## config.mk

```make
export PLATFORM = asap7
export DESIGN_NAME = vc_timer
export DESIGN_NICKNAME = d
export VERILOG_FILES = /design/src/rtl/vc_timer.sv
export SDC_FILE = /design/constraint.sdc
export NUM_CORES = 1
export LEC_CHECK = 0
export BUFFER_PORTS_ARGS = -buffer_cell BUFx4_ASAP7_75t_R
export CAP_MARGIN = 20
export CELL_PAD_IN_SITES_DETAIL_PLACEMENT = 1
export CELL_PAD_IN_SITES_GLOBAL_PLACEMENT = 1
export CORE_MARGIN = 1.2
export CORE_UTILIZATION = 51
export CORNER = TC
export DETAILED_ROUTE_END_ITERATION = 10
export PLACE_DENSITY = 0.95
export SLEW_MARGIN = 20
export SYNTH_ARGS = -nofsm -noshare
export SYNTH_HDL_FRONTEND = slang
export SYNTH_SLANG_ARGS = --single-unit
```

## constraint.sdc

```tcl
# times in ps, capacitances in fF
create_clock -name clk -period 810 [get_ports clk]
set_clock_uncertainty 15 [all_clocks]
set_input_delay 81 -clock clk [delete_from_list [all_inputs] [get_ports clk]]
set_output_delay 81 -clock clk [all_outputs]
set_load 3 [all_outputs]
```

## src/rtl/vc_timer.sv

```systemverilog
// Memory-mapped 16-bit timer: prescaler, COUNT/COMPARE match with reload, sticky PEND and level IRQ.
// Define VC_TIMER_WDOG_EN to compile in the watchdog (WDLOAD/WDKICK registers, wdog_reset pulse).
module vc_timer (
   input  logic        clk,
   input  logic        reset,
   input  logic [3:0]  io_addr,
   input  logic        io_write,
   input  logic        io_read,
   input  logic [15:0] io_wdata,
   output logic [15:0] io_rdata,
   output logic        interrupt,
   output logic        wdog_reset
);

   localparam int unsigned DATA_W = 16;
   localparam int unsigned PSC_W  = 4;

   localparam logic [3:0] A_COUNT   = 4'd0;
   localparam logic [3:0] A_COMPARE = 4'd1;
   localparam logic [3:0] A_CTRL    = 4'd2;
   localparam logic [3:0] A_STATUS  = 4'd3;

   logic [DATA_W-1:0] count_q, count_d;
   logic [DATA_W-1:0] compare_q, compare_d;
   logic [DATA_W-1:0] presc_q, presc_d;
   logic [PSC_W-1:0]  psc_q, psc_d;
   logic              en_q, en_d;
   logic              reload_q, reload_d;
   logic              ie_q, ie_d;
   logic              pend_q, pend_d;
   logic              irq_q, irq_d;

   logic [DATA_W-1:0] psc_mask;
   logic [DATA_W-1:0] rdata;
   logic              tick;
   logic              match;
   logic              count_wr, compare_wr, ctrl_wr, status_wr;

   assign count_wr   = io_write && (io_addr == A_COUNT);
   assign compare_wr = io_write && (io_addr == A_COMPARE);
   assign ctrl_wr    = io_write && (io_addr == A_CTRL);
   assign status_wr  = io_write && (io_addr == A_STATUS);

   // Tick when the low PSC bits of the prescaler are all ones (PSC=0 gives an empty mask).
   assign psc_mask = DATA_W'((32'd1 << psc_q) - 32'd1);
   assign tick     = (presc_q & psc_mask) == psc_mask;

   // A COUNT write in the same cycle suppresses both increment and match.
   assign match = tick && en_q && !count_wr && (count_q == compare_q);

   always_comb begin
      presc_d   = presc_q + DATA_W'(1);
      count_d   = count_q;
      compare_d = compare_q;
      psc_d     = psc_q;
      en_d      = en_q;
      reload_d  = reload_q;
      ie_d      = ie_q;
      pend_d    = pend_q;

      if (ctrl_wr) begin
         en_d     = io_wdata[0];
         reload_d = io_wdata[1];
         ie_d     = io_wdata[2];
         psc_d    = io_wdata[7:4];
         if (io_wdata[7:4] != psc_q) begin
            presc_d = '0;
         end
      end

      if (compare_wr) begin
         compare_d = io_wdata;
      end

      if (count_wr) begin
         count_d = io_wdata;
      end else if (tick && en_q) begin
         if (match && reload_q) begin
            count_d = '0;
         end else begin
            count_d = count_q + DATA_W'(1);
         end
      end

      // Clear first so that a coincident match set takes priority.
      if (status_wr && io_wdata[0]) begin
         pend_d = 1'b0;
      end
      if (match) begin
         pend_d = 1'b1;
      end

      irq_d = pend_d & ie_d;
   end

   always_ff @(posedge clk) begin
      if (reset) begin
         count_q   <= '0;
         compare_q <= '1;
         presc_q   <= '0;
         psc_q     <= '0;
         en_q      <= 1'b0;
         reload_q  <= 1'b0;
         ie_q      <= 1'b0;
         pend_q    <= 1'b0;
         irq_q     <= 1'b0;
      end else begin
         count_q   <= count_d;
         compare_q <= compare_d;
         presc_q   <= presc_d;
         psc_q     <= psc_d;
         en_q      <= en_d;
         reload_q  <= reload_d;
         ie_q      <= ie_d;
         pend_q    <= pend_d;
         irq_q     <= irq_d;
      end
   end

   assign interrupt = irq_q;

`ifdef VC_TIMER_WDOG_EN
   localparam logic [3:0]        A_WDLOAD = 4'd4;
   localparam logic [3:0]        A_WDKICK = 4'd5;
   localparam logic [DATA_W-1:0] KICK_KEY = 16'h5A5A;

   logic [DATA_W-1:0] wd_load_q, wd_load_d;
   logic [DATA_W-1:0] wd_cnt_q, wd_cnt_d;
   logic              wd_en_q, wd_en_d;
   logic              wdog_q, wdog_d;
   logic              wdload_wr, wdkick_wr;

   assign wdload_wr = io_write && (io_addr == A_WDLOAD);
   assign wdkick_wr = io_write && (io_addr == A_WDKICK);

   // Load beats kick beats tick; expiry reloads the counter and pulses for one cycle.
   always_comb begin
      wd_load_d = wd_load_q;
      wd_cnt_d  = wd_cnt_q;
      wd_en_d   = wd_en_q;
      wdog_d    = 1'b0;
      if (wdload_wr && (io_wdata != '0)) begin
         wd_load_d = io_wdata;
         wd_cnt_d  = io_wdata;
         wd_en_d   = 1'b1;
      end else if (wdkick_wr && (io_wdata == KICK_KEY)) begin
         wd_cnt_d = wd_load_q;
      end else if (wd_en_q && tick) begin
         if (wd_cnt_q == DATA_W'(1)) begin
            wdog_d   = 1'b1;
            wd_cnt_d = wd_load_q;
         end else if (wd_cnt_q != '0) begin
            wd_cnt_d = wd_cnt_q - DATA_W'(1);
         end
      end
   end

   always_ff @(posedge clk) begin
      if (reset) begin
         wd_load_q <= '0;
         wd_cnt_q  <= '0;
         wd_en_q   <= 1'b0;
         wdog_q    <= 1'b0;
      end else begin
         wd_load_q <= wd_load_d;
         wd_cnt_q  <= wd_cnt_d;
         wd_en_q   <= wd_en_d;
         wdog_q    <= wdog_d;
      end
   end

   assign wdog_reset = wdog_q;
`else
   assign wdog_reset = 1'b0;
`endif

   always_comb begin
      rdata = '0;
      case (io_addr)
         A_COUNT:   rdata = count_q;
         A_COMPARE: rdata = compare_q;
         A_CTRL:    rdata = {8'h00, psc_q, 1'b0, ie_q, reload_q, en_q};
         A_STATUS:  rdata = {15'h0000, pend_q};
`ifdef VC_TIMER_WDOG_EN
         A_WDLOAD:  rdata = wd_load_q;
`endif
         default:   rdata = '0;
      endcase
   end

   // Read data is qualified by the read strobe; reading never changes state.
   assign io_rdata = io_read ? rdata : '0;

endmodule

```

# [Yosys cells after proc, flatten, opt, wreduce, memory -nomap -nowiden]
# Index checks and enable logic that the tools add are counted.
[totals] n_memories=0 latch_bits=0 ramBits=0 out_inout_bits=18 register_bits=57 rom_bits=0
[op_classes] n_shift=1 addsub=3 n_eq_ne=6 n_mul=0 reduce_logical=12 muxes=10 n_div=0 n_lt_le_gt_ge=0 n_bitwise=2
[op_table] cell="16-bit two-way mux" count=6
[op_table] cell="16-bit case mux with 4 select lines" count=1
[op_table] cell="16-bit by 1-bit adder with 16-bit output (second input constant)" count=2
[op_table] cell="16-bit equality test" count=2
[op_table] cell="16-bit bitwise AND" count=1
[op_table] cell="1-bit by 4-bit << shifter with 16-bit output (first input constant)" count=1
[op_table] cell="16-bit by 1-bit subtractor with 16-bit output (second input constant)" count=1
[op_table] cell="1-bit logical AND" count=9
[op_table] cell="4-bit by 2-bit equality test with 1-bit output (second input constant)" count=2
[op_table] cell="4-bit by 1-bit equality test with 1-bit output (second input constant)" count=1
[op_table] cell="4-bit logical NOT" count=1
[op_table] cell="4-bit inequality test" count=1
[op_table] cell="1-bit two-way mux" count=3
[op_table] cell="2-bit nonzero test" count=1
[op_table] cell="1-bit bitwise AND" count=1
[op_table] cell="1-bit logical NOT" count=1

# [Longest topological paths before layout]
# Gate-level depths: netlist of run 1.
[depth] word_depth=11 ltp_mapped=9 mapped_depth_nobuf=7

# [Worst setup path after synthesis of run 1]
# No wires, ideal clock.
[synth_timing] path_kind="input port to flip-flop" startpoint="in io_addr[3]" endpoint="reg count_q[11]" path_stages=9 n_path_buf=2 setup_ps=18.0 arrival_time_ps=362.3 t_required_ps=777.0 slack_ps=414.7 path_cell_list="OR3x1 > OR2x2 > BUFx2 > OA211x2 > AND5x1 > NAND3x1 > BUFx2 > AND4x1 > OA21x2"
[synth_between] elab_chain_len=9
[synth_lines] item="from (decl)" line="6" text="input logic [3:0] io_addr,"
[synth_lines] item="4-bit logical NOT *" line="39" text="assign count_wr = io_write && (io_addr == A_COUNT);"
[synth_lines] item="1-bit logical AND *" line="39"
[synth_lines] item="1-bit logical NOT" line="49" text="assign match = tick && en_q && !count_wr && (count_q == compare_q);"
[synth_lines] item="1-bit logical AND (2 in series)" line="49"
[synth_lines] item="1-bit logical AND" line="78" text="if (match && reload_q) begin"
[synth_lines] item="16-bit two-way mux" line="78"
[synth_lines] item="16-bit two-way mux" line="77" text="end else if (tick && en_q) begin"
[synth_lines] item="16-bit two-way mux" line="75" text="if (count_wr) begin"
[synth_lines] item="to (signal assigned)" line="108" text="count_q <= count_d;"
[synth_lines] item="to (decl)" line="23" text="logic [DATA_W-1:0] count_q, count_d;"
# Every way passes the cells marked *; elsewhere a longest branch is shown, timed or not. The select of a mux whose other input is x is not followed.
# A chain may end at the register's enable or synchronous reset.

# [Worst setup path after layout of run 1]
[layout_timing] startpoint="reg count_q[0]" endpoint="reg count_q[15]"
[layout_between] elab_chain_len=6
[layout_lines] item="branches (longest 3 deep; another with 16-bit by 1-bit adder with 16-bit output)"
[layout_lines] item="16-bit two-way mux *" line="78"
[layout_lines] item="16-bit two-way mux *" line="77"
[layout_lines] item="16-bit two-way mux *" line="75"
# Mark *: on every way between the ends. The select of a mux whose other input is x is not followed.

==> out/metrics.yaml, run 1 <==
rows: 36
routabilityCongestion: 0.5655
grt_pass1_wl_um: 1830
drt-pass1-iter-count: 4
die_w_um: 12.51
drc: 0
ir_worst_vdd_uv: 1366
grt_pass1_vias: 3720
io_buffers: 40
cellLeakagePower_nw: 54.27
status: "finished, final reports clean"
crit_path_start: "count_q[0]$_SDFFE_PP0P_"
cts_resized: 0
r2r-start: "count_q[0]$_SDFFE_PP0P_"
syn-instance-count: 416
avgViaCountPerCell: 7.832
drt_iter0_drc: 120
cp-start-kind: "flop"
hold_path_class: "in -> reg"
cts_made_buffers: 5
cts_hold_buf: 0
finish.utilization_pct: 57.30
die_y_um: 12.51
syn_area_per_cell_um2: 0.1253
final_nets: 446
crit_fanout: 8
p_int_mw: 0.1008
grt_max_degree: 34
synth_cell_types: 29
clk_path_buf_depth: 2
synth-seq-cells: 56
power_density_nw_per_um2: 2501
synth_area_um2: 52.12
fmax_mhz: 2396
worstPathArrival_ps: 451
hold_viol: 0
core_um2: 97.63
synthesis.nets: 440
hold_start: "io_wdata[1]"
layout-drive-gt1-share_pct: 33.33
num_vias: 3877
slew_headroom_pct: 43.11
htreeDepth: 2
final_antenna_net_count: 0
finalCritPeriodShare_pct: 51.52
area_growth_pct: 7.330
drv_cap: 0
required_ps: 844
yosysSeqAreaShare_pct: 31.33
setup.worst_path.class: "reg -> reg"
clk_pin_slew_ps: 53
end_kind: "flop"
period_minus_slack_ps: 417.3
antennaDiodeCount: 0
fin_tns_setup_ps: 0
grt_usage_pct: 9.147
clk_latency_ps: 63
drv_slew: 0
totalWireLength_um: 1144
grt_overflow_total: 0
setup-violations-final: 0
io_pins: 42
rsz0062_at_grt: "no"
die-area_um2: 156.5
postCtsSetupBuffers: 0
initial_core_util_pct: 53.39
netSwitchingFraction_pct: 27.90
pwr-share-comb_pct: 13.0
worst_pin_slew_ps: 182.0
wl_per_cell_um: 2.311
cts.sinks: 56
power_switching_mw: 0.03903
hpwl_um: 857.3
seqPwrFrac_pct: 60.8
cts_tree: "built"
yosysWarnings: 1
clock-root-buffer: "BUFx2"
p_clk_share_pct: 26.1
==> worst max-delay path, cell delays in order (launching register included) <==
cell,delay [ps]
DFFHQNx1,94
OR5x1,66
OR5x1,66
OR3x1,45
OR3x1,37
XOR2x2,36
OA21x2,21
AO32x1,23
==> sequential cells by signal, indices dropped and copies added, names as in the netlist <==
signal,cells
en_q,1
reload_q,1
presc_q,15
psc_q,4
interrupt,1
count_q,16
ie_q,1
pend_q,1
compare_q,16
==> power groups by stage <==
stage                     clock network, mW  registers (mW)  logic (mW)
after detailed placement                  0          0.0888      0.0181
after global placement                    0          0.0888      0.0178
after global routing                 0.0392          0.0853      0.0190
after floorplan                           0          0.0877      0.0141
after CTS                            0.0366          0.0851      0.0182
final                                0.0365          0.0851      0.0182
==> per-layer routing <==
layer	vias up	wire length, um	GRT usage, %
M7	-	0	0
M2	2159	439	20.74
M6	0	0	0
M3	196	587	19.38
M1	1489	-	-
M5	0	30	2.486
M4	33	86	1.530
==> placed cells by master (no fill, tap or decap), drive strengths merged, types with 3 or more instances in the layout <==
| cell type | n |
|---|---|
| OA21 | 22 |
| INV | 12 |
| AND2 | 17 |
| NOR2 | 27 |
| AND5 | 8 |
| BUF | 47 |
| AO21 | 25 |
| OR5 | 4 |
| XNOR2 | 16 |
| OR3 | 30 |
| AND4 | 9 |
| OR4 | 3 |
| OR2 | 13 |
| OAI22 | 17 |
| OA211 | 11 |
| AND3 | 19 |
| XOR2 | 12 |
| AO32 | 19 |
| NAND2 | 45 |
| OAI21 | 4 |
| DFFHQN | 56 |
==> through the flow <==
stage               cell area (um2)  setup WS, ps  hold slack, ps  total power [mW]  std cells
global placement              55.32         343.7           52.34            0.1066        487
detailed placement            55.32         333.3           53.23            0.1070        487
floorplan                     52.12         414.7           50.40            0.1018        416
CTS                           55.94         393.9           36.74            0.1398        495
finish                        55.94         392.7           38.03            0.1399        495
global route                  55.94         384.3           33.06            0.1435        495
==> layout make-up <==
cell class / count / area, um2
Tap cell: 72 / 2.100
Inverter: 10 / 0.4374
Fill cell: 705 / 41.68
Timing Repair Buffer: 41 / 4.170
Clock buffer: 6 / 0.4374
Clock inverter: 2 / 0.1895
Sequential cell: 56 / 16.33
Tie cell: 1 / 0.04374
Multi-Input combinational cell: 307 / 32.24
==> final timing paths <==
check	to	cells after the start	slack (ps)
setup / recovery	count_q[15]$_SDFFE_PP0P_	7	393
hold / removal	reload_q$_SDFFE_PP0P_	2	38
setup reg to reg	count_q[15]$_SDFFE_PP0P_	7	393
hold reg to reg	presc_q[13]$_SDFF_PP0_	2	52
==> cell usage after synthesis <==
master	count	area share, %
AOI221x1	1	0.39
AO32x1	19	4.3
AND4x1	9	1.8
OAI22x1	17	4.8
OR2x2	13	2.2
BUFx3	1	0.17
TIELOx1	1	0.084
NOR2x1	27	4.5
OR4x1	3	0.59
AOI211x1	1	0.34
OAI21x1	4	0.90
XOR2x2	12	3.7
NAND3x1	1	0.31
INVx1	10	0.84
OA211x2	11	2.5
OA21x2	22	4.3
OR5x1	4	0.90
DFFHQNx1	56	31
AND2x2	17	2.9
AOI21x1	1	0.22
AND3x1	19	3.2
XNOR2x2	16	4.9
AOI22x1	1	0.28
AND5x1	8	1.8
NAND2x1	45	7.6
AO211x2	1	0.45
OR3x1	30	5.0
BUFx2	41	5.7
AO21x1	25	4.2
==> logic make-up after synthesis <==
logic type                after synthesis  synth area share (%)
DFF                                    56                 31.33
and+or+nand+nor                       176                 30.69
buffers and inverters                  52                 6.741
xor gates and xnor gates               28                 8.615
other                                   1               0.08392
AOI/OAI and AO/OA                     103                 22.55
Power figures use the tool's default switching activity.
==> inputs of run 2 (changes only) <==
- CORE_UTILIZATION: 51 -> 42
- PLACE_DENSITY: 0.95 -> 0.85
- clock period: 810 -> 350 ps (I/O delays scaled with it)
==> out/metrics.yaml, run 2 (synthesis results as in run 1) <==
status: "finished, final reports clean"
rr_endpoint: "count_q[15]$_SDFFE_PP0P_"
fmax_mhz: 2931
cts.sinks: 56
worst_pin_slew_ps: 106.0
final_nets: 499
ir_worst_vdd_uv: 3118
cp-start-kind: "flop"
setup.worst_path.class: "reg -> reg"
io_buffers: 40
clk_pin_slew_ps: 33
setup-violations-final: 0
holdPathEnd: "count_q[12]$_SDFFE_PP0P_"
hold_depth: 3
period_minus_slack_ps: 341.2
die-area_um2: 183.3
slew_headroom_pct: 66.89
total_power_mw: 0.3455
drt-pass1-iter-count: 4
rows: 40
reg.largest.list: "compare_q x16, count_q x16, presc_q x15"
avgViaCountPerCell: 7.390
initial_core_util_pct: 43.60
finalCritPeriodShare_pct: 97.48
final_antenna_net_count: 0
hold_viol: 0
cp_slowest_stage_delay_ps: 59
drt_iter0_drc: 50
power_density_nw_per_um2: 5648
grt_usage_pct: 8.454
cp_num_buf_inv: 0
core_um2: 119.6
crit_path_start: "count_q[4]$_SDFFE_PP0P_"
grt_pass1_vias: 4051
hpwl_um: 943.8
top_layer: "M5"
critical_path.cell_chain: "OR5x1 -> OR5x1 -> OR3x1 -> OR3x1 -> XOR2x2 -> OA21x2 -> AO32x1"
hold_path_class: "in -> reg"
wl_per_cell_um: 2.259
cp_slowest_cell: "DFFHQNx1"
grt_max_degree: 27
drt-m2-wl_um: 480
holdWs_ps: 1.166
final_cell_mix: "DFFHQNx1 (56), BUFx4 (45), BUFx3 (45)"
routed-wl-m3_um: 650
grt_overflow_total: 0
cellLeakagePower_nw: 64.04
wl_m4_um: 101
clk_latency_ps: 64
r2r-start: "count_q[4]$_SDFFE_PP0P_"
htreeDepth: 2
die_y_um: 13.54
rsz0062_at_grt: "no"
r2r_setup_slack_ps: 9
area_growth_pct: 17.34
die_w_um: 13.54
cts_tree: "built"
clock-root-buffer: "BUFx4"
stdcell_count: 556
drv_cap: 0
end_kind: "flop"
routabilityCongestion: 0.5818
worstPathArrival_ps: 377
io_pins: 42
reg2reg_depth: 7
num_vias: 4109
grt_pass1_wl_um: 2002
cts_made_buffers: 5
fin_tns_setup_ps: 0
crit_fanout: 3
totalWireLength_um: 1256
required_ps: 386
final_common_cell: "DFFHQNx1"
antennaDiodeCount: 0
clk_path_buf_depth: 2
dpl.cell_count: 536
cp_top_family: "simple AND/OR/NAND/NOR gates"
drc: 0
hold_start: "io_wdata[12]"
layout-drive-gt1-share_pct: 40.97
drv_slew: 0
[run 2: changes by cell type in the layout (fill, tap and decap cells not counted), sizes merged]
| cell | previous run | this run |
|---|---|---|
| BUF | 47 | 99 |
| CKINVDC | 0 | 1 |
[run 2: metal layers]
| metal | vias to the layer above | track usage [%] |
|---|---|---|
| M7 | - | 0 |
| M6 | 0 | 0 |
| M5 | 0 | 1.485 |
| M4 | 25 | 2.384 |
| M3 | 195 | 18.68 |
| M2 | 2294 | 18.12 |
| M1 | 1595 | - |
[run 2: final cells by class]
cell class / count / area [um2]
sequential: 56 / 16.33
multi-input combinational: 307 / 32.29
clock buffer: 5 / 0.5103
inverter: 10 / 0.4374
timing repair buffer: 94 / 8.748
tie: 1 / 0.04374
tap: 80 / 2.333
fill: 823 / 58.39
clock inverter: 3 / 0.4666
[run 2: repair_timing]
item	4_1_cts	5_1_grt
endpoints found under the hold margin	23	0
resized for setup	0	1
setup buffers	0	4
endpoints found under the setup margin	0	9
hold buffers	8	0
[run 2: how the worst max path moves through the flow]
stage,endpoint,slack (ps),depth (start not counted)
3_5_place_dp,count_q[15]$_SDFFE_PP0P_,3,7
6_report,count_q[15]$_SDFFE_PP0P_,9,7
2_1_floorplan,count_q[15]$_SDFFE_PP0P_,-26,8
5_1_grt,count_q[9]$_SDFFE_PP0P_,0.7,7
4_1_cts,count_q[15]$_SDFFE_PP0P_,3,7
3_3_place_gp,count_q[15]$_SDFFE_PP0P_,8,7
[run 2: where the power goes]
part | leakage (nW) | internal (mW) | switching, mW
combinational | 51.0 | 0.0254 | 0.0255
clock | 0.892 | 0.0309 | 0.0691
sequential | 12.2 | 0.192 | 0.00268
total | 64.0 | 0.248 | 0.0973
[run 2: stage by stage]
stage / utilization (%) / instance area, um2 / setup WS, ps
finish: 51.16 / 61.16 / 8.806
global route: 51.16 / 61.16 / 0.7167
CTS: 50.82 / 60.75 / 2.832
detailed placement: 49.51 / 59.19 / 2.709
global placement: 49.51 / 59.19 / 7.816
floorplan: - / 52.15 / -26.49
[run 2: worst reg2reg max path, stage delays in order (launching register included)]
cell and delay [ps]:
DFFHQNx1 59, OR5x1 57, OR5x1 53, OR3x1 33
OR3x1 33, XOR2x2 35, OA21x2 21, AO32x1 23
